<file path="config.mk">
export PLATFORM = asap7
export DESIGN_NAME = light_phase_sequencer
export DESIGN_NICKNAME = d
export VERILOG_FILES = /design/src/rtl/traffic_pkg.sv /design/src/rtl/phase_timer.sv /design/src/rtl/light_phase_sequencer.sv
export SDC_FILE = /design/constraint.sdc
export NUM_CORES = 1
export LEC_CHECK = 0
export BUFFER_PORTS_ARGS = -buffer_cell BUFx2_ASAP7_75t_R
export CELL_PAD_IN_SITES_DETAIL_PLACEMENT = 1
export CELL_PAD_IN_SITES_GLOBAL_PLACEMENT = 1
export CORE_ASPECT_RATIO = 1.1
export CORE_MARGIN = 1.5
export CORE_UTILIZATION = 30
export CORNER = TC
export CTS_CLUSTER_DIAMETER = 25
export DETAILED_ROUTE_END_ITERATION = 10
export HOLD_SLACK_MARGIN = 8.0
export PLACE_DENSITY = 0.71
export SLEW_MARGIN = 20
export SYNTH_ARGS = -nofsm -noshare
export SYNTH_HDL_FRONTEND = slang
export SYNTH_SLANG_ARGS = --single-unit
</file>
<file path="constraint.sdc">
# times in ps, capacitances in fF
create_clock -name clk -period 225 [get_ports clk]
set_input_delay 45 -clock clk [delete_from_list [all_inputs] [get_ports clk]]
set_output_delay 45 -clock clk [all_outputs]
set_load 2 [all_outputs]
</file>
<file path="src/rtl/traffic_pkg.sv">
// traffic_pkg
//   Shared types and constants for the intersection light sequencer.
//   - phase_e   : sequencer state encoding, also driven out on the phase port
//   - timer_t   : 7-bit phase countdown value
//   - N1..W2    : lane bit positions within the WWSSEENN lane vector
//   - DEF_*     : default phase lengths in clock cycles
//   - clampGreen: raises a requested green length to the minimum green
package traffic_pkg;

    typedef logic [6:0] timer_t;

    typedef enum logic [2:0] {
        PH_SELECT  = 3'd1,
        PH_GREEN   = 3'd2,
        PH_YELLOW  = 3'd3,
        PH_ALL_RED = 3'd4,
        PH_PED     = 3'd5,
        PH_EMG     = 3'd6
    } phase_e;

    localparam int N1 = 0;
    localparam int N2 = 1;
    localparam int E1 = 2;
    localparam int E2 = 3;
    localparam int S1 = 4;
    localparam int S2 = 5;
    localparam int W1 = 6;
    localparam int W2 = 7;

    localparam int DEF_YELLOW_CYCLES  = 3;
    localparam int DEF_ALL_RED_CYCLES = 2;
    localparam int DEF_PED_CYCLES     = 10;
    localparam int DEF_MIN_GREEN      = 2;

    function automatic timer_t clampGreen(input timer_t req, input timer_t minGreen);
        return (req < minGreen) ? minGreen : req;
    endfunction

endpackage

</file>
<file path="src/rtl/phase_timer.sv">
// phase_timer
//   Loadable 7-bit down counter that times each sequencer phase.
//   Ports:
//     clk     in  : rising-edge clock
//     rst     in  : asynchronous active-low reset, counter takes RESET_VAL
//     load    in  : load loadVal on this edge (takes priority over counting)
//     loadVal in 7: phase length in cycles
//     last    out : count is 1, i.e. the current cycle is the last of the phase
//   The counter stops at zero so an untimed phase simply never asserts last.
import traffic_pkg::*;

module phase_timer #(
    parameter timer_t RESET_VAL = 7'd1
) (
    input  logic   clk,
    input  logic   rst,
    input  logic   load,
    input  timer_t loadVal,
    output logic   last
);

    timer_t cnt;

    always_ff @(posedge clk or negedge rst) begin
        if (!rst) begin
            cnt <= RESET_VAL;
        end else if (load) begin
            cnt <= loadVal;
        end else if (cnt != 7'd0) begin
            cnt <= cnt - 7'd1;
        end
    end

    assign last = (cnt == 7'd1);

endmodule

</file>
<file path="src/rtl/light_phase_sequencer.sv">
// light_phase_sequencer
//   Steps the DayTime lane selection through green, yellow and all-red
//   clearance, inserts pedestrian walk phases and preempts on emergency.
//   Priority: emergency, then pedestrian, then normal.
//   Ports:
//     clk        in   : rising-edge clock
//     rst        in   : asynchronous active-low reset
//     lane_sel   in 8 : DayTime lane selection, WWSSEENN (bit0 = N1)
//     load_timer in 7 : DayTime green length in cycles
//     ped_req    in   : pedestrian request (one pulse is enough)
//     emg_req    in   : emergency request, level
//     green      out 8: green lamps, lane_sel bit order
//     yellow     out 8: yellow lamps, lane_sel bit order
//     walk       out  : pedestrian walk lamp
//     is_zero    out  : high during the SELECT cycle while DayTime is sampled
//     phase      out 3: current phase encoding
//   Every lamp output is a pure decode of the state and lanesQ flops, so the
//   asynchronous reset drops the lamps without waiting for a clock edge.
import traffic_pkg::*;

module light_phase_sequencer #(
    parameter int YELLOW_CYCLES  = DEF_YELLOW_CYCLES,
    parameter int ALL_RED_CYCLES = DEF_ALL_RED_CYCLES,
    parameter int PED_CYCLES     = DEF_PED_CYCLES,
    parameter int MIN_GREEN      = DEF_MIN_GREEN
) (
    input  logic       clk,
    input  logic       rst,
    input  logic [7:0] lane_sel,
    input  logic [6:0] load_timer,
    input  logic       ped_req,
    input  logic       emg_req,
    output logic [7:0] green,
    output logic [7:0] yellow,
    output logic       walk,
    output logic       is_zero,
    output logic [2:0] phase
);

    localparam timer_t YELLOW_LEN  = timer_t'(YELLOW_CYCLES);
    localparam timer_t ALL_RED_LEN = timer_t'(ALL_RED_CYCLES);
    localparam timer_t PED_LEN     = timer_t'(PED_CYCLES);
    localparam timer_t MIN_GREEN_T = timer_t'(MIN_GREEN);

    phase_e     state;
    phase_e     nextState;
    logic       last;
    logic       loadEn;
    timer_t     loadVal;
    logic       latchLanes;
    logic       enterPed;
    logic [7:0] lanesQ;
    logic       pedPending;

    // Reset leaves the sequencer in ALL_RED with a full clearance count, so
    // the first SELECT follows ALL_RED_CYCLES edges after release.
    phase_timer #(
        .RESET_VAL (ALL_RED_LEN)
    ) uTimer (
        .clk     (clk),
        .rst     (rst),
        .load    (loadEn),
        .loadVal (loadVal),
        .last    (last)
    );

    always_comb begin
        nextState  = state;
        loadEn     = 1'b0;
        loadVal    = ALL_RED_LEN;
        latchLanes = 1'b0;
        enterPed   = 1'b0;
        case (state)
            PH_SELECT: begin
                // SELECT is always a single cycle; an empty selection or an
                // emergency falls back to clearance without latching lanes.
                loadEn = 1'b1;
                if (emg_req || (lane_sel == 8'h00)) begin
                    nextState = PH_ALL_RED;
                    loadVal   = ALL_RED_LEN;
                end else begin
                    nextState  = PH_GREEN;
                    loadVal    = clampGreen(load_timer, MIN_GREEN_T);
                    latchLanes = 1'b1;
                end
            end
            PH_GREEN: begin
                if (emg_req || last) begin
                    nextState = PH_YELLOW;
                    loadEn    = 1'b1;
                    loadVal   = YELLOW_LEN;
                end
            end
            PH_YELLOW: begin
                // Yellow always runs its full length, even under emergency.
                if (last) begin
                    nextState = PH_ALL_RED;
                    loadEn    = 1'b1;
                    loadVal   = ALL_RED_LEN;
                end
            end
            PH_ALL_RED: begin
                if (last) begin
                    loadEn = 1'b1;
                    if (emg_req) begin
                        nextState = PH_EMG;
                        loadVal   = 7'd1;
                    end else if (pedPending) begin
                        nextState = PH_PED;
                        loadVal   = PED_LEN;
                        enterPed  = 1'b1;
                    end else begin
                        nextState = PH_SELECT;
                        loadVal   = 7'd1;
                    end
                end
            end
            PH_PED: begin
                if (emg_req) begin
                    nextState = PH_ALL_RED;
                    loadEn    = 1'b1;
                    loadVal   = ALL_RED_LEN;
                end else if (last) begin
                    nextState = PH_SELECT;
                    loadEn    = 1'b1;
                    loadVal   = 7'd1;
                end
            end
            PH_EMG: begin
                // Held purely by the request level; the counter is ignored.
                if (!emg_req) begin
                    nextState = PH_ALL_RED;
                    loadEn    = 1'b1;
                    loadVal   = ALL_RED_LEN;
                end
            end
            default: begin
                nextState = PH_ALL_RED;
                loadEn    = 1'b1;
                loadVal   = ALL_RED_LEN;
            end
        endcase
    end

    always_ff @(posedge clk or negedge rst) begin
        if (!rst) begin
            state <= PH_ALL_RED;
        end else begin
            state <= nextState;
        end
    end

    always_ff @(posedge clk or negedge rst) begin
        if (!rst) begin
            lanesQ <= 8'h00;
        end else if (latchLanes) begin
            lanesQ <= lane_sel;
        end
    end

    // A request arriving on the PED-entry edge must survive the clear, so the
    // set term is tested first.
    always_ff @(posedge clk or negedge rst) begin
        if (!rst) begin
            pedPending <= 1'b0;
        end else if (ped_req) begin
            pedPending <= 1'b1;
        end else if (enterPed) begin
            pedPending <= 1'b0;
        end
    end

    assign green   = (state == PH_GREEN)  ? lanesQ : 8'h00;
    assign yellow  = (state == PH_YELLOW) ? lanesQ : 8'h00;
    assign walk    = (state == PH_PED);
    assign is_zero = (state == PH_SELECT);
    assign phase   = state;

endmodule

</file>
== Word level (Yosys, flattened, before mapping) ==
Cells that the tools add are included.

* Add/subtract/negate cells: 1
* $lt $le $gt $ge: 1
* Equality and inequality tests: 12
* Muxes and demuxes: 36
* Reduce and logical (&&, ||, !) cells: 8

{| class="wikitable"
|+ Operators with widths
! operator !! count
|-
| $mux W7 || 4
|-
| $pmux W7 S4 || 1
|-
| $mux W3 || 9
|-
| $pmux W3 S6 || 1
|-
| $mux W8 || 2
|-
| $mux W1 || 13
|-
| $mux W4 || 3
|-
| $eq A3 B3 Y1 const B || 3
|-
| $logic_not A8 Y1 || 1
|-
| $ne A2 B2 Y1 const B || 4
|-
| $eq A7 B1 Y1 const B || 1
|-
| $lt A7 B2 Y1 const B || 1
|-
| $reduce_bool A7 Y1 || 1
|-
| $sub A7 B1 Y7 const B || 1
|-
| $eq A3 B2 Y1 const B || 2
|-
| $reduce_and A5 Y1 || 1
|-
| $mux W2 || 2
|-
| $pmux W1 S4 || 1
|-
| $reduce_bool A2 Y1 || 2
|-
| $eq A3 B1 Y1 const B || 1
|-
| $ne A3 B2 Y1 const B || 1
|-
| $logic_or A1 B1 Y1 || 2
|-
| $reduce_or A2 Y1 || 1
|}

* Register bits after elaboration: 19
* Input bits: 19
* Output and inout bits: 21
* Logic and storage cells: 62

== Depth between registers and ports, before layout ==
Gate-level depths: netlist (run 1).

* Depth in word-level cells: 6
* Depth in mapped cells: 8
* Gate-level depth less buffers: 6

== Cells and area by module ==
Synthesis (run 1) repeated with hierarchy kept, for this count alone.

* Cells, all modules: 155
* Area, all modules: 20.820 um^2

{| class="wikitable"
|+ By module, submodules not included
! module !! times used !! cells an instance !! area an instance (um^2) !! seq. area each (um^2)
|-
| light_phase_sequencer || 1 || 113 || 14.318 || 4.549
|-
| phase_timer || 1 || 42 || 6.503 || 2.654
|}

== Worst setup path after synthesis (run 1) ==
OpenSTA, ideal clock, no wires.

* Path kind: reg2reg
* Start: register uTimer.cnt[2]
* End: register uTimer.cnt[0]
* Setup time: 18.9 ps
* Arrival time: 236.7 ps
* Required time: 206.1 ps
* Slack: -30.5 ps
* Cell stages (with the launch flop): 7
* Path buffers: 1
* Period minus slack after synthesis: 255.5 ps
* Cells stage by stage: DFFASRHQNx1 NAND2x1 OR5x1 BUFx3 OA21x2 NOR2x1 OA22x2

* Longest elaborated chain between the ends: 5
* Elaborated cells on any way between the ends: 14
* Classes of those cells: 1 x eq/ne; 10 x mux; 3 x reduce/logical

{| class="wikitable"
|+ Ends and longest elaborated chain
! what !! RTL line !! text
|-
| start, declared || phase_timer.sv:22 || <nowiki>timer_t cnt;</nowiki>
|-
| start signal, assigned || phase_timer.sv:28 || <nowiki>cnt <= loadVal;</nowiki>
|-
| start signal, assigned || phase_timer.sv:30 || <nowiki>cnt <= cnt - 7'd1;</nowiki>
|-
| $eq A7 B1 Y1 || phase_timer.sv:34 || <nowiki>assign last = (cnt == 7'd1);</nowiki>
|-
| $mux W2 (tied with other cells) || light_phase_sequencer.sv:123 || <nowiki>end else if (last) begin</nowiki>
|-
| $mux W2 (tied with other cells) || light_phase_sequencer.sv:119 || <nowiki>if (emg_req) begin</nowiki>
|-
| $pmux W7 S4 or $pmux W1 S4 (tied branches) || light_phase_sequencer.sv:73 || <nowiki>case (state)</nowiki>
|-
| $mux W7 or $reduce_bool A2 Y1 (tied branches) || - ||
|}

Several ways; a longest one is shown, not always the timed one.
A chain may end at the register's enable or synchronous reset.

== Worst setup path in the final report (run 1) ==
* Start: register state[0] (netlist: phase[0])
* End: output yellow[0]

* Longest elaborated chain between the ends: 2

{| class="wikitable"
|+ Ends and longest elaborated chain
! what !! RTL line !! text
|-
| start, declared || light_phase_sequencer.sv:45 || <nowiki>phase_e state;</nowiki>
|-
| start signal, assigned || light_phase_sequencer.sv:149 || <nowiki>state <= nextState;</nowiki>
|-
| $eq A3 B2 Y1 || light_phase_sequencer.sv:174 || <nowiki>assign yellow = (state == PH_YELLOW) ? lanesQ : 8'h00;</nowiki>
|-
| $mux W8 || light_phase_sequencer.sv:174 ||
|-
| end, declared || light_phase_sequencer.sv:34 || <nowiki>output logic [7:0] yellow,</nowiki>
|}

Every way passes these cells.

==> impl_metrics.ini, run 1 <==
[status]
status = finished, violations left
violations = negative setup slack

[layout]
fin_nets = 266
syn_to_final_growth_pct = 60.7
diodes = 0
finalInstanceArea_um2 = 31.2
drive_gt1_share_pct = 57.7

[sta]
hold_viol_final = 0
maxSlewViolCount = 0
setup_violations = 40
max_slew.worst_pin.slew_ps = 92.8
min_period_ps = 284
final.setup_skew_ps = 4.28
timing.final.crit_share_pct = 126
fmax_ghz = 3.53
relSlewSlack_pct = 71.0
worst_slack_ps = -58.7
tns_ps = -1665
rsz0062_at_grt = true

[synth]
yosysWarnings = 1
ys_seq_area_share_pct = 37.1
ys_types = 35
synthArstFlopShare_pct = 100
avgSynthCellArea_um2 = 0.135
synth_cells = 144
yosysTopAreaCell = DFFASRHQNx1
synthMostInstantiatedCell = NOR2x1
netlist_area_um2 = 19.4
yosys_most_used_dff = DFFASRHQNx1
synth_top_cell_area_share_pct = 37.1
netlist_top_cells_area = DFFASRHQNx1 37%, NOR2x1 13%, OA22x2 6.0%, OA21x2 5.3%, AO21x1 5.0%
synth_common_cells = 28 x NOR2x1, 19 x DFFASRHQNx1, 11 x AO21x1, 10 x OA21x2
synth_seq_cells = 19

[detailed_routing]
highest_layer = M5
first_pass_iters = 2
dr_wl_m4_um = 44
routedWlPerCell_um = 1.81
drtAntennaViolNets = 0
route.m3.wl_um = 281
first_iter_violations = 10
drcViolationCount = 0
routed_wl_um = 554
vias = 1743
avgViaCountPerCell = 5.70
drt-m2-wl_um = 218

[place]
numPortBuffers = 39
dp_hpwl_um = 414
dpl-instance-area_um2 = 27.3
gp_congestion = 0.516

[global_route]
grt.total_usage_pct = 5.34
grt_pass1_vias = 1731
grt_pass1_wl_um = 850
grt_max_degree = 20
gr-total-overflow = 0

[critical_path]
slowest_delay_ps = 86
path_max_fanout = 8
cp.buffers_inverters = 2
cp-end-kind = primary output
cpMaxStageDelayCell = DFFASRHQNx1
criticalPathCategory = flip-flop to primary output
crit_arrival_ps = 239
crit_required_ps = 180
crit_chain = OR3x1 -> BUFx6f -> NOR2x1 -> BUFx3
critPathLaunchType = flip-flop
cp_top_family = flip-flops

[floorplan]
die_x_um = 10.7
rows = 30
die_h_um = 11.4
ioPinCount = 40
floorplan.initialDensity_pct = 31.5
die_area_um2 = 122
core-area_um2 = 61.7

[clock_tree]
htreeDepth = 1
cts_buffer_depth = 2
clkLatencyLatePin_ps = 47
cts-root-buf = BUFx2
clock-sinks = 19
clk_pin_slew_ps = 37
cts-buffers-inserted = 3
cts_tree = done

[power_and_ir_drop]
power.total_mw = 0.818
p_per_area_nw_per_um2 = 26200
p_leak_nw = 31.7
max-vdd-ir-drop_mv = 5.24

[flow_run]
maxCapViolCount = 0

[hold_path]
hp-class = input pin to flip-flop
path summary, 6_finish.rpt:
check                              start            end  slack (ps)  cells after the start
max                             phase[0]      yellow[0]         -59                      4
min                          lane_sel[6]      lanesQ[6]          12                      2
max reg2reg                     phase[0]  uTimer.cnt[5]         -52                      7
min reg2reg                uTimer.cnt[6]  uTimer.cnt[6]          77                      2
max in group asynchronous            rst       phase[2]         155                      2
min in group asynchronous            rst       phase[0]          19                      2
worst reg2reg max path: cells and delay by family (launching register included):
kind                   cells  stage delay [ps]
AOI/OAI and AO/OA          3               97
DFF                        1               84
and+or+nand+nor            1               24
buffers and inverters      3               58
logic make-up (layout without fill, tap and decap cells):
| group | count (synthesis) | after routing | share of synthesized area [%] |
|---|---|---|---|
| AO/OA/AOI/OAI | 42 | 42 | 24.3 |
| XOR/XNOR | 2 | 2 | 1.65 |
| buffers and inverters | 19 | 103 | 7.89 |
| flip-flops | 19 | 19 | 37.1 |
| other | 1 | 19 | 0.225 |
| AND/OR/NAND/NOR | 61 | 61 | 28.9 |
power breakdown:
| part | internal, mW | switching, mW | total [mW] |
|---|---|---|---|
| Combinational | 0.319 | 0.218 | 0.537 |
| Sequential | 0.158 | 0.0569 | 0.215 |
| Clock | 0.0324 | 0.0330 | 0.0654 |
| Total | 0.510 | 0.308 | 0.818 |
area by class of cell:
type	count	area [µm²]
Multi-Input combinational cell	105	11.4
Tie cell	19	0.831
Fill cell	432	30.5
Inverter	12	0.685
Clock buffer	4	0.423
Tap cell	60	1.75
Timing Repair Buffer	87	8.85
Sequential cell	19	7.20
per-stage QoR:
step | util, % | cells | hold WS, ps | setup WS [ps]
floorplan | - | 162 | 18.3 | -27.9
global placement | 44.3 | 288 | 61.2 | -20.0
detailed placement | 44.3 | 288 | 62.2 | -22.6
CTS | 47.7 | 302 | 8.81 | -56.8
global route | 50.6 | 306 | 9.03 | -68.3
finish | 50.6 | 306 | 12.1 | -58.7
registers in the layout, summed over array words and instances, names as in the netlist:
name	cells
lanesQ	8
uTimer.cnt	7
pedPending	1
phase	3
metal layers:
| layer | vias up | GRT usage (%) |
|---|---|---|
| M1 | 690 | - |
| M2 | 965 | 11.5 |
| M4 | 10 | 1.87 |
| M5 | 0 | 0.928 |
| M6 | 0 | 0 |
| M3 | 78 | 11.4 |
| M7 | - | 0 |
timing repair:
item | CTS | global route
setup endpoints to repair | 40 | 40
resized for setup | 32 | 26
hold buffers | 1 | 1
setup buffers | 9 | 6
endpoints found under the hold margin | 17 | 1
pin swaps | 5 | 3
placed cells by master (no fill, tap or decap), types with 6 or more instances in the layout:
master,instances
NOR2x1,16
DFFASRHQNx1,19
INVx1,8
TIEHIx1,19
BUFx3,41
BUFx6f,23
NAND2x1,6
AO21x1,11
OA21x2,10
BUFx2,24
OA22x2,8
NOR2x2,12
(Power assumes the default switching activity.)
==> run 2, diff against run 1 <==
GPL_TIMING_DRIVEN = 0   (was default)
==> impl_metrics.ini, run 2 (synthesis gave the netlist of run 1 again) <==
[clock_tree]
cts_tree = done
clkLatencyLatePin_ps = 48
clock-sinks = 19
cts_buffer_depth = 2
cts-buffers-inserted = 3
clk_pin_slew_ps = 39
htreeDepth = 1
cts-root-buf = BUFx2

[floorplan]
die_area_um2 = 122
floorplan.initialDensity_pct = 31.5
die_h_um = 11.4
core-area_um2 = 61.7
die_x_um = 10.7
ioPinCount = 40
rows = 30

[global_route]
grt.total_usage_pct = 4.88
grt_pass1_wl_um = 784
gr-total-overflow = 0
grt_pass1_vias = 1638
grt_max_degree = 20

[layout]
largest_reg_flops = 8
utilization_pct = 47.3
largest-register = lanesQ
syn_to_final_growth_pct = 50.3
finalInstanceArea_um2 = 29.2
fin_nets = 254
final_cell_mix = 36 x BUFx3, 27 x BUFx2, 22 x NOR2x1
drive_gt1_share_pct = 53.4
final_cells = 294
mostFrequentLayoutCell = BUFx3
diodes = 0

[sta]
relSlewSlack_pct = 72.4
maxSlewViolCount = 0
max_slew.worst_pin.slew_ps = 88.5
rsz0062_at_grt = true
worst_slack_ps = -51.7
fmax_ghz = 3.61
min_period_ps = 277
final.setup_skew_ps = 4.67
hold_slack_ps = 9.66
timing.final.crit_share_pct = 123
setup_violations = 37
hold_viol_final = 0

[place]
gp_congestion = 0.510
dpl.cell_count = 261
numPortBuffers = 39
dp_hpwl_um = 358
dpl-instance-area_um2 = 24.9

[critical_path]
rrSetupSlack_ps = -46
criticalPathCategory = flip-flop to primary output
crit_chain = INVx3 -> BUFx6f -> OR3x2 -> INVx4 -> BUFx3
crit_arrival_ps = 232
slowest_delay_ps = 74
crit_required_ps = 180
r2r_start = phase[1]
path_max_fanout = 6
worstReg2RegEnd = uTimer.cnt[0]
critPathLaunchType = flip-flop
r2r_cells = 7
cpMaxStageDelayCell = DFFASRHQNx1
cp-end-kind = primary output

[power_and_ir_drop]
switching_power_mw = 0.285
p_per_area_nw_per_um2 = 25200
p_leak_nw = 28.0
p_seq_share_pct = 27.9
p_comb_share_pct = 65.1
clkPwrFrac_pct = 7.0
internal_power_mw = 0.452
power.total_mw = 0.736
max-vdd-ir-drop_mv = 4.86
switching_share_pct = 38.7

[status]
status = finished, violations left
violations = negative setup slack

[detailed_routing]
drcViolationCount = 0
first_pass_iters = 4
avgViaCountPerCell = 5.59
drtAntennaViolNets = 0
routedWlPerCell_um = 1.66
vias = 1643
routed_wl_um = 489
first_iter_violations = 36

[hold_path]
min_to = lanesQ[4]
hp-class = input pin to flip-flop
holdCritStartpoint = lane_sel[4]
hold_depth = 2

[flow_run]
maxCapViolCount = 0
-- run 2: cell count changes in the layout (fill, tap and decap cells not counted), moves of 2 or more --
cell	before	now
BUFx2	24	27
BUFx3	41	36
BUFx6f	23	13
INVx4	1	3
NOR2x1	16	22
NOR2x2	12	6
-- run 2: worst max path at each step --
stage	start	slack (ps)	endpoint
after global routing	phase[2]	-62	yellow[1]
after floorplan	phase[2]	-28	uTimer.cnt[0]
after CTS	phase[2]	-51	is_zero
after global placement	phase[2]	-41	uTimer.cnt[0]
after detailed placement	phase[2]	-41	uTimer.cnt[0]
final	phase[2]	-52	is_zero
-- run 2: per-stage QoR --
stage               setup slack (ps)  setup TNS [ps]
floorplan                      -27.9            -337
global placement               -41.4            -975
detailed placement             -41.2            -972
CTS                            -51.4           -1426
global route                   -62.3           -1947
finish                         -51.7           -1587
-- run 2: power groups by stage --
stage | Combinational (mW) | Sequential, mW | Clock [mW]
after floorplan | 0.320 | 0.209 | 0
after global placement | 0.370 | 0.214 | 0
after detailed placement | 0.370 | 0.214 | 0
after CTS | 0.458 | 0.202 | 0.0524
after global routing | 0.500 | 0.209 | 0.0555
final | 0.479 | 0.206 | 0.0515
-- run 2: final cells by class --
type	count	area, µm²
fillers	427	32.5
well taps	60	1.75
tie cells	19	0.831
multi-input cells	105	11.1
repair buffers	68	6.30
flip-flops and latches	19	7.20
inverters	12	0.714
plain buffers	7	1.02
clock buffers	3	0.219
clock inverters	1	0.0875
-- run 2: repair_timing --
action	CTS	global route
setup buffers	20	4
setup endpoints to repair	39	40
pin swaps	5	8
hold buffers	3	2
resized for setup	32	15
cloned	0	1
hold endpoints to repair	19	2
-- run 2: layer usage --
layer,global-route usage (%),routed length [µm],vias up
M2,11.4,198,876
M5,0.995,10,0
M3,9.51,234,87
M4,1.84,45,14
M7,0,0,-
M1,-,-,666
M6,0,0,0
-- run 2: critical path: cells and delay by family, from the launching register on --
family | cells | cell delay [ps]
AND/OR/NAND/NOR | 1 | 41
flip-flops | 1 | 74
buffers and inverters | 4 | 68
==> run 3, diff against run 2 <==
CORE_UTILIZATION = 35   (was 30)
PLACE_DENSITY = 0.79   (was 0.71)
==> impl_metrics.ini, run 3 (synthesis gave the netlist of run 1 again) <==
[status]
status = finished, violations left
violations = negative setup slack

[power_and_ir_drop]
switching_power_mw = 0.284
p_per_area_nw_per_um2 = 25600
p_comb_share_pct = 64.8
p_seq_share_pct = 28.2
max-vdd-ir-drop_mv = 4.73
p_leak_nw = 27.2
clkPwrFrac_pct = 7.0
switching_share_pct = 38.8
internal_power_mw = 0.448

[layout]
mostFrequentLayoutCell = BUFx3
syn_to_final_growth_pct = 47.1
final_cells = 286
diodes = 0
drive_gt1_share_pct = 51.3
final_cell_mix = 36 x BUFx3, 24 x NOR2x1, 23 x BUFx2
num-fill-cells = 407
utilization_pct = 53.4
largest_reg_flops = 8
fin_nets = 250
largest-register = lanesQ
finalInstanceArea_um2 = 28.5

[critical_path]
critPathLaunchType = flip-flop
worstReg2RegEnd = lanesQ[1]
slowest_delay_ps = 61
crit_arrival_ps = 232
crit_cells = 6
cpMaxStageDelayCell = DFFASRHQNx1
criticalPathCategory = flip-flop to primary output
crit_chain = BUFx3 -> INVx4 -> OR3x1 -> BUFx6f -> NOR2x1 -> BUFx3
critPathLaunch = phase[0]
r2r_cells = 9
crit_required_ps = 180
cp_top_family = buffers and inverters
cp_common_cell = BUFx3
r2r_start = phase[2]
path_max_fanout = 8
endpoint = green[1]
cp-end-kind = primary output
cp.buffers_inverters = 4
rrSetupSlack_ps = -43

[sta]
fmax_ghz = 3.61
maxSlewViolCount = 0
rsz0062_at_grt = true
hold_viol_final = 0
setup_violations = 37
min_period_ps = 277
relSlewSlack_pct = 70.1
worst_slack_ps = -51.9
tns_ps = -1523
final.setup_skew_ps = 4.19
timing.final.crit_share_pct = 123
max_slew.worst_pin.slew_ps = 95.6

[place]
gp_congestion = 0.501
pre_cts_ws_ps = -41.9
dp_hpwl_um = 393
dpl-instance-area_um2 = 24.8
numPortBuffers = 39
dpl.cell_count = 257

[detailed_routing]
avgViaCountPerCell = 5.94
vias = 1699
first_iter_violations = 21
drtAntennaViolNets = 0
first_pass_iters = 2
drcViolationCount = 0
routedWlPerCell_um = 1.87
routed_wl_um = 535

[floorplan]
die_x_um = 10.1
die_area_um2 = 109
ioPinCount = 40
core-area_um2 = 53.5
die_h_um = 10.8
rows = 28
floorplan.initialDensity_pct = 36.3

[global_route]
gr-total-overflow = 0
grt.total_usage_pct = 6.19
grt_max_degree = 20
grt_pass1_vias = 1719
grt_pass1_wl_um = 845

[clock_tree]
cts-root-buf = BUFx2
cts-buffers-inserted = 3
cts_tree = done
htreeDepth = 1
cts_buffer_depth = 2
clock-sinks = 19
clk_pin_slew_ps = 35
clkLatencyLatePin_ps = 48

[hold_path]
hold_depth = 2
hp-class = input pin to flip-flop

[flow_run]
maxCapViolCount = 0
[run 3: cell types whose count changed in the layout (fill, tap and decap cells not counted)]
cell     delta
BUFx12f     -1
NOR2x2      -2
BUFx4f      +1
AND4x1      +1
BUFx2       -4
AND4x2      -1
NOR2x1      +2
BUFx6f      +1
INVx4       -1
[run 3: final cells by class]
type / instances / area [µm²] / share of cell area, %
buffer: 6 / 0.904 / 3.17
tie: 19 / 0.831 / 2.91
sequential: 19 / 7.20 / 25.2
tap: 56 / 1.63 / 5.72
clock buffer: 4 / 0.292 / 1.02
timing repair buffer: 65 / 6.05 / 21.2
multi-input combinational: 105 / 10.9 / 38.3
inverter: 12 / 0.714 / 2.50
[run 3: through the flow]
stage	hold WS, ps	total power, mW
3_5_place_dp	62.2	0.590
4_1_cts	9.94	0.700
2_1_floorplan	18.3	0.529
5_1_grt	9.08	0.756
6_report	9.75	0.732
3_3_place_gp	61.2	0.584
[run 3: how the worst min path moves through the flow]
| stage | startpoint | to | slack, ps |
|---|---|---|---|
| 2_1_floorplan | rst | phase[2] | 18 |
| 3_3_place_gp | rst | lanesQ[6] | 61 |
| 3_5_place_dp | rst | lanesQ[7] | 62 |
| 4_1_cts | ped_req | pedPending | 10 |
| 5_1_grt | ped_req | pedPending | 9 |
| 6_report | ped_req | pedPending | 10 |
[run 3: power groups by stage]
stage	sequential [mW]	combinational, mW	clock [mW]
final	0.207	0.474	0.0510
after global routing	0.210	0.493	0.0538
after CTS	0.206	0.442	0.0516
after detailed placement	0.215	0.375	0
after global placement	0.213	0.371	0
after floorplan	0.209	0.320	0
[run 3: per-layer routing]
| metal | global-route usage, % | routed length (µm) | vias to the layer above |
|---|---|---|---|
| M4 | 1.21 | 28 | 28 |
| M7 | 0 | 0 | - |
| M1 | - | - | 658 |
| M6 | 0 | 0 | 0 |
| M3 | 14.6 | 293 | 80 |
| M5 | 2.48 | 25 | 0 |
| M2 | 11.3 | 187 | 933 |
[run 3: worst register-to-register path: stages (launching register included)]
cell,delay (ps)
DFFASRHQNx1,73
INVx3,16
BUFx3,21
OR3x2,41
INVx4,13
BUFx6f,17
AND2x4,25
BUFx6f,24
NOR2x1,11
AO21x1,24
[run 3: what timing repair did]
item                       CTS  global route
hold endpoints to repair    17             0
pin swaps                    5            13
setup buffers               17             7
gates cloned                 1             0
setup endpoints to repair   39            40
gates resized for setup     34            12
hold buffers                 1             0
